<file path="src/rtl/apb_master.sv">
// apb_master: valid/ready request port to APB SETUP/ACCESS requester with pready timeout
// Ports: pclk/preset clock and async active-high reset; req_valid/req_ready/req_write/
// req_addr/req_wdata request side; rsp_valid/rsp_err/rsp_rdata completion side;
// pselx/penable/pwrite/paddr/pwdata/prdata/pready APB side. All outputs are registered.
module apb_master #(
  parameter int ADDR_W  = 8,
  parameter int DATA_W  = 8,
  parameter int TIMEOUT = 16
) (
  input  logic              pclk,
  input  logic              preset,
  input  logic              req_valid,
  output logic              req_ready,
  input  logic              req_write,
  input  logic [ADDR_W-1:0] req_addr,
  input  logic [DATA_W-1:0] req_wdata,
  output logic              rsp_valid,
  output logic              rsp_err,
  output logic [DATA_W-1:0] rsp_rdata,
  output logic              pselx,
  output logic              penable,
  output logic              pwrite,
  output logic [ADDR_W-1:0] paddr,
  output logic [DATA_W-1:0] pwdata,
  input  logic [DATA_W-1:0] prdata,
  input  logic              pready
);
  localparam logic [1:0] IDLE   = 2'd0;
  localparam logic [1:0] SETUP  = 2'd1;
  localparam logic [1:0] ACCESS = 2'd2;
  localparam int CW = $clog2(TIMEOUT + 1);
  logic [1:0]    state, state_n;
  logic [CW-1:0] cnt;
  logic          hs, done, tmo;
  assign hs   = req_valid & req_ready;
  assign done = (state == ACCESS) & pready;
  // the edge ending the TIMEOUT-th ACCESS cycle sees cnt == TIMEOUT-1
  assign tmo  = (state == ACCESS) & ~pready & (cnt == CW'(TIMEOUT - 1));
  always_comb
    state_n = (state == IDLE)   ? (hs ? SETUP : IDLE) :
              (state == SETUP)  ? ACCESS :
              (state == ACCESS) ? ((done | tmo) ? IDLE : ACCESS) : IDLE;
  // bus/handshake outputs are decoded from the next state so they stay registered
  always_ff @(posedge pclk or posedge preset) begin
    if (preset) begin
      state     <= IDLE;
      cnt       <= '0;
      req_ready <= 1'b0;
      rsp_valid <= 1'b0;
      rsp_err   <= 1'b0;
      rsp_rdata <= '0;
      pselx     <= 1'b0;
      penable   <= 1'b0;
      pwrite    <= 1'b0;
      paddr     <= '0;
      pwdata    <= '0;
    end else begin
      state     <= state_n;
      req_ready <= state_n == IDLE;
      pselx     <= state_n != IDLE;
      penable   <= state_n == ACCESS;
      rsp_valid <= done | tmo;
      if (hs) begin
        pwrite <= req_write;
        paddr  <= req_addr;
        pwdata <= req_wdata;
        cnt    <= '0;
      end else if (state == ACCESS && !pready && !tmo) begin
        cnt <= cnt + 1'b1;
      end
      if (done) begin
        rsp_err <= 1'b0;
        if (!pwrite) rsp_rdata <= prdata;
      end else if (tmo) begin
        rsp_err   <= 1'b1;
        rsp_rdata <= '0;
      end
    end
  end
endmodule

</file>
<file path="config.mk">
export PLATFORM = ihp-sg13g2
export DESIGN_NAME = apb_master
export DESIGN_NICKNAME = d
export VERILOG_FILES = /design/src/rtl/apb_master.sv
export SDC_FILE = /design/constraint.sdc
export NUM_CORES = 1
export LEC_CHECK = 0
export BUFFER_PORTS_ARGS = -buffer_cell sg13g2_buf_2
export CAP_MARGIN = 20
export CORE_UTILIZATION = 25
export DETAILED_ROUTE_END_ITERATION = 8
export GPL_TIMING_DRIVEN = 0
export HOLD_SLACK_MARGIN = 0.1
export RECOVER_POWER = 25
export SETUP_SLACK_MARGIN = 0.15
export SKIP_CTS_REPAIR_TIMING = 1
export SLEW_MARGIN = 20
export SYNTH_ARGS = -nofsm -noshare
export SYNTH_HDL_FRONTEND = slang
export SYNTH_SLANG_ARGS = --single-unit
</file>
<file path="constraint.sdc">
create_clock -name pclk -period 2.5 [get_ports pclk]
set_input_delay 0.5 -clock pclk [delete_from_list [all_inputs] [get_ports pclk]]
set_output_delay 0.5 -clock pclk [all_outputs]
set_load 0.05 [all_outputs]
</file>
==> summary.md, run 1 <==
| Metric | Value |
|---|---|
| Worst vdd ir | between 0.002 and 0.003 V |
| DR vias/cell | around 5.3 |
| Max-Cap Viols | 0 |
| Layout area overhead | 26.18% |
| Grt ovf | 0 |
| DRT Pass-1 Iters | 4 |
| Critical Path Fanout Max | 8 |
| Syn Inst Count | 141 |
| CTS clk-pin slew, worst paths | 0.04 ns |
| Grt Metal4 use | 0% |
| Ports | 59 |
| Most common cell after layout, fill and taps aside | buf_2 |
| Well Taps | 0 |
| Worst min-delay path class | reg2reg |
| Pins Over Slew Limit | 0 |
| Buffers and inverters on the worst path | 5 |
| Primary FF master, synth | dfrbpq_1 |
| LEAKAGE | 470.5 nW |
| Crit start category | input port |
| Data required, critical path | ~2.5 ns |
| Antenna Violating Nets Remaining | 0 |
| DR WL/cell | 27.22 µm |
| Critical path startpoint | preset |
| Clock Path Buffers | 2 |
| Syn nets | 170 |
| Worst path slowest cell | buf_1 |
| GRT Max-Usage Layer | Metal2 |
| Max incr delay on CP | 0.28 ns |
| Final setup viols | 0 |
| 1st-iter DRT viols | 59 |
| Final Skew | roughly 0.0023 ns |
| Commonest non-fill, non-tap cells in the layout | buf_2 (60), dfrbpq_1 (36), inv_1 (21) |
| FF-to-FF path depth | 5 |
| Synthesized flop and latch total | 36 |
| Max Clk Rate | 0.8251 GHz |
| Max-fanout violation count | 0 |
| Cell Rows | 27 |
| Initial antenna violation count | 0 |
| Final Hold Viols | 0 |
| DRT Wirelength | 6097 µm |
| Vias in the first global route | ~1,300 |
| Avg Synthesized Cell Area | around 20 µm² |
| Setup crit end kind | asynchronous set/reset pin |
| TNS Setup | 0 ns |
| CP top delay family | buffers and inverters |
| Cell mode on critical path | buf_1 |
| DIE AREA | 0.02013 mm² |
| Tcrit/Tclk final | 48.48% |
| Final min period | about 1.2 ns |
| H-tree Lvls | 3 |
| Skew-Pair Late Insertion Delay | around 0.23 ns |
| Die X | approximately 140 µm |
| Core area | 0.01088 mm² |
| Yosys warning count | 1 |
| Worst R2R Start | penable |
| CTS root buf | buf_4 |
| Slew headroom | 90.24% |
| Worst slew pin tran | 0.2448 ns |
| Vias | around 1,200 |
| DRC errors left | 0 |
| Synthesized area | 0.002856 mm² |
| Fin Hold WS | 0.2855 ns |
| Flop-to-flop setup slack | 1.37 ns |
| Cts bufs inserted | 9 |
| Final nets | roughly 250 |
| Critical path depth in cells | 5 |
| Placer Congestion | 0.4687 |
| Share of layout cells above drive strength 1 | 33.04% |
| Hold wc startpoint | state[0] |
| Hpwl dp | 4773 µm |
| P per Cell Area | approximately 650 mW/mm² |
| Starting Density | 26.26% |
| First-pass GRT wire length | 9064 µm |
| Die height | 141.9 µm |
| Synth cell types | 22 |
| Clock Sinks | 36 |
| Global Route Metal2 Usage | 12.81% |
| # diodes | 0 |
| Arr. time, crit path | 1.26 ns |
| Worst R2R End | rsp_rdata[0] |
| Seq/Total Area, Yosys | 61.76% |
| Kind of critical path | in2async |
| Status | completed |
| Crit path to | cnt[2] |
| RSZ-0062 raised after global routing | false |
| Pin count of the biggest net entering global routing | 9 |
| GRT Metal3 Usage | 5.478% |
| CTS tree | done |
| Tot GR Track Use | 4.353% |
| CP Cell Sequence | buf_2, inv_1, buf_1, buf_1, buf_1 |
| Port-buffer cells | between 50 and 60 |
## flip-flops by register name, summed over array words and instances (netlist names)
name	flops
penable	1
paddr	8
cnt	5
rsp_valid	1
req_ready	1
pselx	1
state	1
pwdata	8
pwrite	1
rsp_err	1
rsp_rdata	8
## synthesized netlist by cell type (2+ instances only)
master / instances / share of area (%)
nor2b_1: 5 / 1.6
dfrbpq_1: 36 / 62
nor3_1: 10 / 3.2
nor2_1: 2 / 0.51
mux2_1: 17 / 11
a21oi_1: 6 / 1.9
inv_1: 17 / 3.2
buf_2: 3 / 0.95
a22oi_1: 2 / 0.76
nand2_1: 4 / 1.0
buf_8: 2 / 1.7
nand2b_1: 3 / 0.95
o21ai_1: 17 / 5.4
and2_1: 9 / 2.9
## worst register-to-register path: cells and delay by family (launching register included)
family	cells	stage delay (ns)
flip-flops	1	0.24
AO/OA/AOI/OAI	1	0.09
AND/OR/NAND/NOR	2	0.40
buffers and inverters	2	0.29
## per-layer routing
metal,wire length (µm),vias up
Metal5,0,-
Metal4,28,0
Metal3,2206,9
Metal2,3862,513
Metal1,-,664
## kinds of logic after synthesis
group | Yosys count | synth area share [%]
mux | 17 | 10.80
flops | 36 | 61.76
simple gates | 39 | 12.83
compound gates | 26 | 8.511
buf+inv | 23 | 6.099
## power breakdown
part           switching [W]  internal, W  total (W)
Sequential         0.0000828      0.00109    0.00117
Combinational       0.000573     0.000309   0.000882
Clock               0.000143     0.000137   0.000280
## cell type report
type	count	area, µm²
flip-flops and latches	36	1764
fillers	721	7272
plain buffers	6	63.50
multi-input cells	82	918.1
repair buffers	70	613.3
clock inverters	4	21.77
clock buffers	9	130.6
inverters	17	92.53
## metrics by stage
step | utilization (%) | power [W] | cells | worst slack [ns] | area, µm²
after detailed placement | 31.90 | 0.002084 | 211 | 1.014 | 3469
after global placement | 31.10 | 0.002056 | 199 | 0.8390 | 3382
after CTS | 33.30 | 0.002366 | 224 | 1.258 | 3622
after floorplan | - | 0.001804 | 141 | 1.167 | 2856
after global routing | 33.13 | 0.002442 | 224 | 1.193 | 3603
final | 33.13 | 0.002333 | 224 | 1.288 | 3603
## worst min path at each step
stage / cells after the start / endpoint / slack, ns
2_1_floorplan: 2 / cnt[4] / 0.26
4_1_cts: 2 / cnt[4] / 0.29
6_report: 1 / state[0] / 0.29
3_3_place_gp: 2 / cnt[4] / 0.26
5_1_grt: 1 / state[0] / 0.31
3_5_place_dp: 2 / cnt[4] / 0.27
Power figures use the tool's default switching activity.
==> run 2: changes to the inputs <==
==> constraint.sdc (replaced) <==
create_clock -name pclk -period 1 [get_ports pclk]
set_input_delay 0.2 -clock pclk [delete_from_list [all_inputs] [get_ports pclk]]
set_output_delay 0.2 -clock pclk [all_outputs]
set_load 0.05 [all_outputs]
==> run 2 against run 1 <==
Hold slack got worse by 0.12 ns. Utilization grew 2.0 points. Worst setup slack worse by 1.2 ns. Combinational power rose to 2.7 times the previous value. Highest routed layer unchanged. Clock skew up 0.0027 ns.
==> summary.md, run 2 (synthesized netlist as in run 1, its figures left out) <==
| Metric | Value |
|---|---|
| Pre-CTS setup slack | -0.1855 ns (was 1.014 ns) |
| Final Skew | 0.005013 ns (was 0.002350 ns) |
| Data required, critical path | 1.10 ns (was 2.54 ns) |
| Fillers | 709 (was 721) |
| Slew headroom | 90.76% (was 90.24%) |
| Worst slew pin tran | 0.2317 ns (was 0.2448 ns) |
| Placer Congestion | 0.4702 (was 0.4687) |
| DR WL/cell | 26.56 µm (was 27.22 µm) |
| Share of layout cells above drive strength 1 | 40.00% (was 33.04%) |
| DRT Wirelength | 6242 µm (was 6097 µm) |
| Cell Rows | 27 (unchanged) |
| Flop-to-flop setup slack | 0.05 ns (was 1.37 ns) |
| Hold Path Cell Cnt | 2 (was 1) |
| CTS clk-pin slew, worst paths | 0.04 ns (about the same) |
| DRT Pass-1 Iters | 4 (unchanged) |
| Worst vdd ir | 0.007930 V (was 0.002660 V) |
| Metal3 Wirelength | 2306 µm (was 2206 µm) |
| Vias in the first global route | 1,262 (was 1,282) |
| Setup crit end kind | register (was asynchronous set/reset pin) |
| Final setup viols | 0 (unchanged) |
| Top flop regs | paddr (8), pwdata (8), rsp_rdata (8) (unchanged) |
| First-pass GRT wire length | 9021 µm (was 9064 µm) |
| Clock Path Buffers | 2 (unchanged) |
| Crit start category | register (was input port) |
| Cts bufs inserted | 9 (unchanged) |
| Final min period | around 0.95 ns |
| Pins Over Slew Limit | 0 (unchanged) |
| DP Area | 0.003480 mm² (was 0.003469 mm²) |
| CTS root buf | buf_4 (unchanged) |
| Metal4 WL | 118 µm (was 28 µm) |
| Tot GR Track Use | 4.288% (was 4.353%) |
| Initial antenna violation count | 0 (unchanged) |
| Max Clk Rate | roughly 1.1 GHz |
| Starting Density | 26.26% (unchanged) |
| Final Hold Viols | 0 (unchanged) |
| Hpwl dp | 4759 µm (was 4773 µm) |
| # diodes | 0 (unchanged) |
| Wl on Metal2 | 3818 µm (was 3862 µm) |
| CTS tree | done (unchanged) |
| Commonest non-fill, non-tap cells in the layout | buf_2 (60), dfrbpq_1 (30), inv_1 (20) (was buf_2 (60), dfrbpq_1 (36), inv_1 (21)) |
| Well Taps | 0 (unchanged) |
| DIE AREA | 0.02013 mm² (unchanged) |
| 1st-iter DRT viols | 57 (was 59) |
| Pin count of the biggest net entering global routing | 9 (unchanged) |
| Antenna Violating Nets Remaining | 0 (unchanged) |
| Ports | 59 (unchanged) |
| P per Cell Area | 1583 mW/mm² (was 647.4 mW/mm²) |
| Die height | 141.9 µm (unchanged) |
| Vias | 1,246 (was 1,186) |
| Worst R2R End | rsp_rdata[0] (unchanged) |
| Final nets | 259 (was 251) |
| DRC errors left | 0 (unchanged) |
| Critical Path Fanout Max | 8 (unchanged) |
| Crit path to | rsp_rdata[0] (was cnt[2]) |
| Clock Sinks | 36 (unchanged) |
| Core area | 0.01088 mm² (unchanged) |
| Critical path startpoint | cnt[0] (was preset) |
| LEAKAGE | 462.7 nW (was 470.5 nW) |
| H-tree Lvls | 3 (unchanged) |
| Kind of critical path | reg2reg (was in2async) |
| Worst min-delay path class | in2reg (was reg2reg) |
| Tcrit/Tclk final | 95.09% |
| Grt ovf | 0 (unchanged) |
| FF-to-FF path depth | 6 (was 5) |
| RSZ-0062 raised after global routing | true (was false) |
| Worst R2R Start | cnt[0] (was penable) |
| Max-Cap Viols | 0 (unchanged) |
| Max-fanout violation count | 0 (unchanged) |
| Setup WS post-layout | 0.04910 ns (was 1.288 ns) |
| PnR Total Power | 0.006056 W (was 0.002333 W) |
| DR vias/cell | 5.302 (was 5.295) |
| Skew-Pair Late Insertion Delay | 0.22 ns (was 0.23 ns) |
| Most common cell after layout, fill and taps aside | buf_2 (unchanged) |
| Arr. time, crit path | 1.05 ns (was 1.26 ns) |
| Die X | 141.9 µm (unchanged) |
| Status | completed (unchanged) |
| Design Area, Final | 0.003825 mm² (was 0.003603 mm²) |
| Layout area overhead | 33.93% (was 26.18%) |
| Port-buffer cells | 58 (unchanged) |
run 2: changes by cell type in the layout (fill, tap and decap cells not counted), sizes merged:
cell and change:
buf +11
run 2: power breakdown:
part	internal (W)	switching, W
combinational	0.000909	0.00147
clock	0.000375	0.000359
sequential	0.00273	0.000210
total	0.00402	0.00204
run 2: critical path: stages (launching register included):
cell	delay [ns]
dfrbpq_2	0.20
nand3b_1	0.12
o21ai_1	0.15
and2_1	0.13
buf_8	0.08
buf_16	0.07
o21ai_1	0.07
run 2: how the worst min path moves through the flow:
stage               slack [ns]   endpoint          from
global route              0.14   paddr[0]   req_addr[0]
CTS                       0.15  pwdata[2]  req_wdata[2]
floorplan                 0.26     cnt[4]        cnt[4]
finish                    0.16  pwdata[2]  req_wdata[2]
global placement          0.26     cnt[4]        cnt[4]
detailed placement        0.27    rsp_err       rsp_err
run 2: final cells by class:
type / count / area (µm²) / share of cell area [%]
buffer: 6 / 79.83 / 2.087
clock buffer: 12 / 152.4 / 3.985
clock inverter: 4 / 21.77 / 0.5693
inverter: 17 / 94.35 / 2.467
multi-input combinational: 82 / 947.1 / 24.76
sequential: 36 / 1774 / 46.39
timing repair buffer: 78 / 754.8 / 19.73
run 2: routing by layer:
metal | up-vias | part of all wire, % | GRT usage [%]
Metal1 | 679 | - | -
Metal2 | 541 | 61 | 11.91
Metal3 | 26 | 37 | 5.941
Metal4 | 0 | 1.9 | 0
Metal5 | - | 0 | 0
run 2: per-stage QoR:
stage	instances	setup TNS [ns]	hold WS [ns]	utilization, %
after global routing	235	0	0.1382	35.17
after floorplan	141	0	0.2551	-
after detailed placement	211	-4.079	0.2741	32.00
after global placement	199	0	0.2641	31.20
after CTS	227	-0.7155	0.1514	33.60
final	235	0	0.1640	35.17
==> run 3: changes to the inputs <==
--- a/config.mk
+++ b/config.mk
@@ -5,6 +5,7 @@
 export SDC_FILE = /design/constraint.sdc
 export NUM_CORES = 1
 export LEC_CHECK = 0
+export ABC_AREA = 1
 export BUFFER_PORTS_ARGS = -buffer_cell sg13g2_buf_2
 export CAP_MARGIN = 20
 export CORE_UTILIZATION = 25
==> constraint.sdc (replaced) <==
create_clock -name pclk -period 0.8 [get_ports pclk]
set_input_delay 0.16 -clock pclk [delete_from_list [all_inputs] [get_ports pclk]]
set_output_delay 0.16 -clock pclk [all_outputs]
set_load 0.05 [all_outputs]
==> run 3 against run 2 <==
Maximum frequency fell by 4.8%. Sequential power rose by 35%. Sequential cell count did not move. Combinational power rose by 68%. Worst setup slack got worse by 0.25 ns. Register-to-register slack got worse by 0.25 ns. First-iteration DRC count rose by 28%. The run now ends with setup timing unresolved. Routed wire length rose by 7.4%. Area after synthesis fell by 6.0%. Clock skew rose by 0.0017 ns. Highest routed layer unchanged. Hold slack got worse by 0.043 ns.
==> summary.md, run 3 <==
| Metric | Value |
|---|---|
| Status | finished with violations (was completed) |
| Failing checks | setup timing |
| # diodes | 0 (unchanged) |
| Grt ovf | 0 (unchanged) |
| LEAKAGE | 410.8 nW (was 462.7 nW) |
| Worst slew pin tran | 0.2335 ns (was 0.2317 ns) |
| Data required, critical path | 0.91 ns (was 1.10 ns) |
| P per Cell Area | 1877 mW/mm² (was 1583 mW/mm²) |
| Layout area overhead | 76.89% (was 33.93%) |
| Setup WS post-layout | -0.1985 ns (was 0.04910 ns) |
| Pint | 0.006172 W (was 0.004016 W) |
| Final Skew | 0.006697 ns (was 0.005013 ns) |
| Crit start category | register (unchanged) |
| Setup crit end kind | register (unchanged) |
| Well Taps | 0 (unchanged) |
| Vias in the first global route | 1,243 (was 1,262) |
| Ports | 59 (unchanged) |
| Kind of critical path | reg2reg (unchanged) |
| Clock power share | 10.4% (was 12.1%) |
| Pins Over Slew Limit | 0 (unchanged) |
| Max Clk Rate | 1.001 GHz (was 1.052 GHz) |
| Clock Sinks | 36 (unchanged) |
| Final nets | 284 (was 259) |
| Synth area leaders | dfrbpq_1 (66%), mux2_1 (11%), nand2_1 (5.9%), nand4_1 (3.2%), inv_1 (2.4%) (was dfrbpq_1 (62%), mux2_1 (11%), o21ai_1 (5.4%), inv_1 (3.2%), nor3_1 (3.2%)) |
| Synth cell types | 19 (was 22) |
| CP Cell Sequence | nand2_2, nor2b_2, nand3_1, nand2_1, nand3_1, buf_8, nand2_2, nand2_2 (was nand3b_1, o21ai_1, and2_1, buf_8, buf_16, o21ai_1) |
| Tot GR Track Use | 4.472% (was 4.288%) |
| Antenna Violating Nets Remaining | 0 (unchanged) |
| Comb power frac | 45.0% (was 39.3%) |
| Synthesized area | 0.002685 mm² (was 0.002856 mm²) |
| CTS root buf | buf_4 (unchanged) |
| DR vias/cell | 5.031 (was 5.302) |
| CP top delay family | simple AND/OR/NAND/NOR gates (unchanged) |
| Synthesized flop and latch total | 36 (unchanged) |
| DRT Pass-1 Iters | 4 (unchanged) |
| Flop-to-flop setup slack | -0.20 ns (was 0.05 ns) |
| Syn nets | 157 (was 170) |
| Fin util | 45.10% (was 35.17%) |
| Most frequent cell after synthesis | dfrbpq_1 (unchanged) |
| Commonest cells in the netlist | dfrbpq_1 (36), nand2_1 (22), mux2_1 (16) (was dfrbpq_1 (36), inv_1 (17), mux2_1 (17), o21ai_1 (17), nor3_1 (10)) |
| Die height | 138.6 µm (was 141.9 µm) |
| Commonest non-fill, non-tap cells in the layout | buf_1 (34), buf_2 (33), buf_8 (33) (was buf_2 (60), dfrbpq_1 (30), inv_1 (20)) |
| TNS Setup | -2.334 ns (was 0 ns) |
| Design Area, Final | 0.004750 mm² (was 0.003825 mm²) |
| Top-area cell type share of the netlist area | 65.68% (was 61.76%) |
| Arr. time, crit path | 1.11 ns (was 1.05 ns) |
| Max-Cap Viols | 0 (unchanged) |
| Switching Fraction | 30.76% (was 33.69%) |
| Slew headroom | 90.69% (was 90.76%) |
| Pin count of the biggest net entering global routing | 9 (unchanged) |
| DR WL/cell | 25.78 µm (was 26.56 µm) |
| Initial antenna violation count | 0 (unchanged) |
| DRT Wirelength | 6702 µm (was 6242 µm) |
| Worst min-delay path class | in2reg (unchanged) |
| Share of layout cells above drive strength 1 | 53.08% (was 40.00%) |
| Yosys warning count | 1 (unchanged) |
| Worst path slowest cell | dfrbpq_2 (unchanged) |
| Cell accounting for the most synthesized area | dfrbpq_1 (unchanged) |
| Clock Path Buffers | 2 (unchanged) |
| Final Hold Viols | 0 (unchanged) |
| Syn Inst Count | 128 (was 141) |
| Buffers and inverters on the worst path | 1 (was 2) |
| P_sw | 0.002742 W (was 0.002040 W) |
| Max incr delay on CP | 0.20 ns (about the same) |
| Avg Synthesized Cell Area | 20.98 µm² (was 20.25 µm²) |
| Placer Congestion | 0.5322 (was 0.4702) |
| Die X | 138.6 µm (was 141.9 µm) |
| Flop pwr share | 44.6% (was 48.6%) |
| Seq/Total Area, Yosys | 65.68% (was 61.76%) |
| Most common cell after layout, fill and taps aside | buf_1 (was buf_2) |
| Skew-Pair Late Insertion Delay | 0.24 ns (was 0.22 ns) |
| Critical Path Fanout Max | 8 (unchanged) |
| Pre-CTS setup slack | -0.2136 ns (was -0.1855 ns) |
| Port-buffer cells | 58 (unchanged) |
| Fin Hold WS | 0.1209 ns (was 0.1640 ns) |
| Final setup viols | 16 (was 0) |
| DIE AREA | 0.01922 mm² (was 0.02013 mm²) |
| Cell Rows | 27 (unchanged) |
| Starting Density | 25.50% (was 26.26%) |
| Core area | 0.01053 mm² (was 0.01088 mm²) |
| Tcrit/Tclk final | 124.8% (was 95.09%) |
| Fillers | 615 (was 709) |
| H-tree Lvls | 3 (unchanged) |
| 1st-iter DRT viols | 73 (was 57) |
| CTS clk-pin slew, worst paths | 0.04 ns (about the same) |
| Worst vdd ir | 0.01460 V (was 0.007930 V) |
| Vias | 1,308 (was 1,246) |
| DP Area | 0.003366 mm² (was 0.003480 mm²) |
| CTS tree | done (unchanged) |
| Top flop regs | paddr (8), pwdata (8), rsp_rdata (8) (unchanged) |
| RSZ-0062 raised after global routing | true (unchanged) |
| Primary FF master, synth | dfrbpq_1 (unchanged) |
| Final min period | 0.9985 ns (was 0.9509 ns) |
| Hpwl dp | 4578 µm (was 4759 µm) |
| First-pass GRT wire length | 8776 µm (was 9021 µm) |
| Cell mode on critical path | nand2_2 (was o21ai_1) |
| Max-fanout violation count | 0 (unchanged) |
| DRC errors left | 0 (unchanged) |
| Cts bufs inserted | 9 (unchanged) |
## run 3: per-layer routing
metal   vias up  global-route usage [%]  wire length (µm)
Metal2      581                   11.06              3829
Metal4        0                       0                31
Metal1      717                       -                 -
Metal5        -                       0                 0
Metal3       10                   7.284              2841
## run 3: stage by stage
stage | power (W) | std cells
detailed placement | 0.006375 | 196
floorplan | 0.005558 | 128
finish | 0.008914 | 260
global placement | 0.006295 | 186
CTS | 0.007307 | 212
global route | 0.009311 | 260
## run 3: logic make-up after synthesis
logic type / Yosys count / synth area share [%]
flops: 36 / 65.68
buf+inv: 17 / 4.054
simple gates: 48 / 15.34
mux: 16 / 10.81
xor+xnor: 1 / 0.5405
compound gates: 10 / 3.581
## run 3: final timing paths
check	startpoint	end	cells after the start
max in group asynchronous	preset	rsp_rdata[0]	4
worst min register to register	cnt[4]	cnt[4]	2
worst max-delay path	cnt[1]	rsp_rdata[5]	8
worst min-delay path	prdata[0]	rsp_rdata[0]	3
min in group asynchronous	preset	rsp_rdata[6]	3
worst max register to register	cnt[1]	rsp_rdata[5]	8
## run 3: area by class of cell
cell class	count	area (µm²)	share of cell area, %
flip-flops and latches	36	1820	38.31
repair buffers	116	1695	35.68
multi-input cells	75	905.4	19.06
clock buffers	12	152.4	3.209
plain buffers	5	87.09	1.833
inverters	12	68.95	1.451
clock inverters	4	21.77	0.4584
## run 3: worst reg2reg max path: cells and delay by family (launching register included)
kind | cells | stage delay, ns
and+or+nand+nor | 7 | 0.57
buffers and inverters | 1 | 0.12
DFF | 1 | 0.20
## run 3: power by group through the flow
stage	Sequential, W	Clock [W]	Combinational [W]
after floorplan	0.00480	0	0.000756
after global placement	0.00375	0	0.00255
after detailed placement	0.00376	0	0.00261
after CTS	0.00374	0.000955	0.00261
after global routing	0.00404	0.00104	0.00424
final	0.00398	0.000924	0.00401
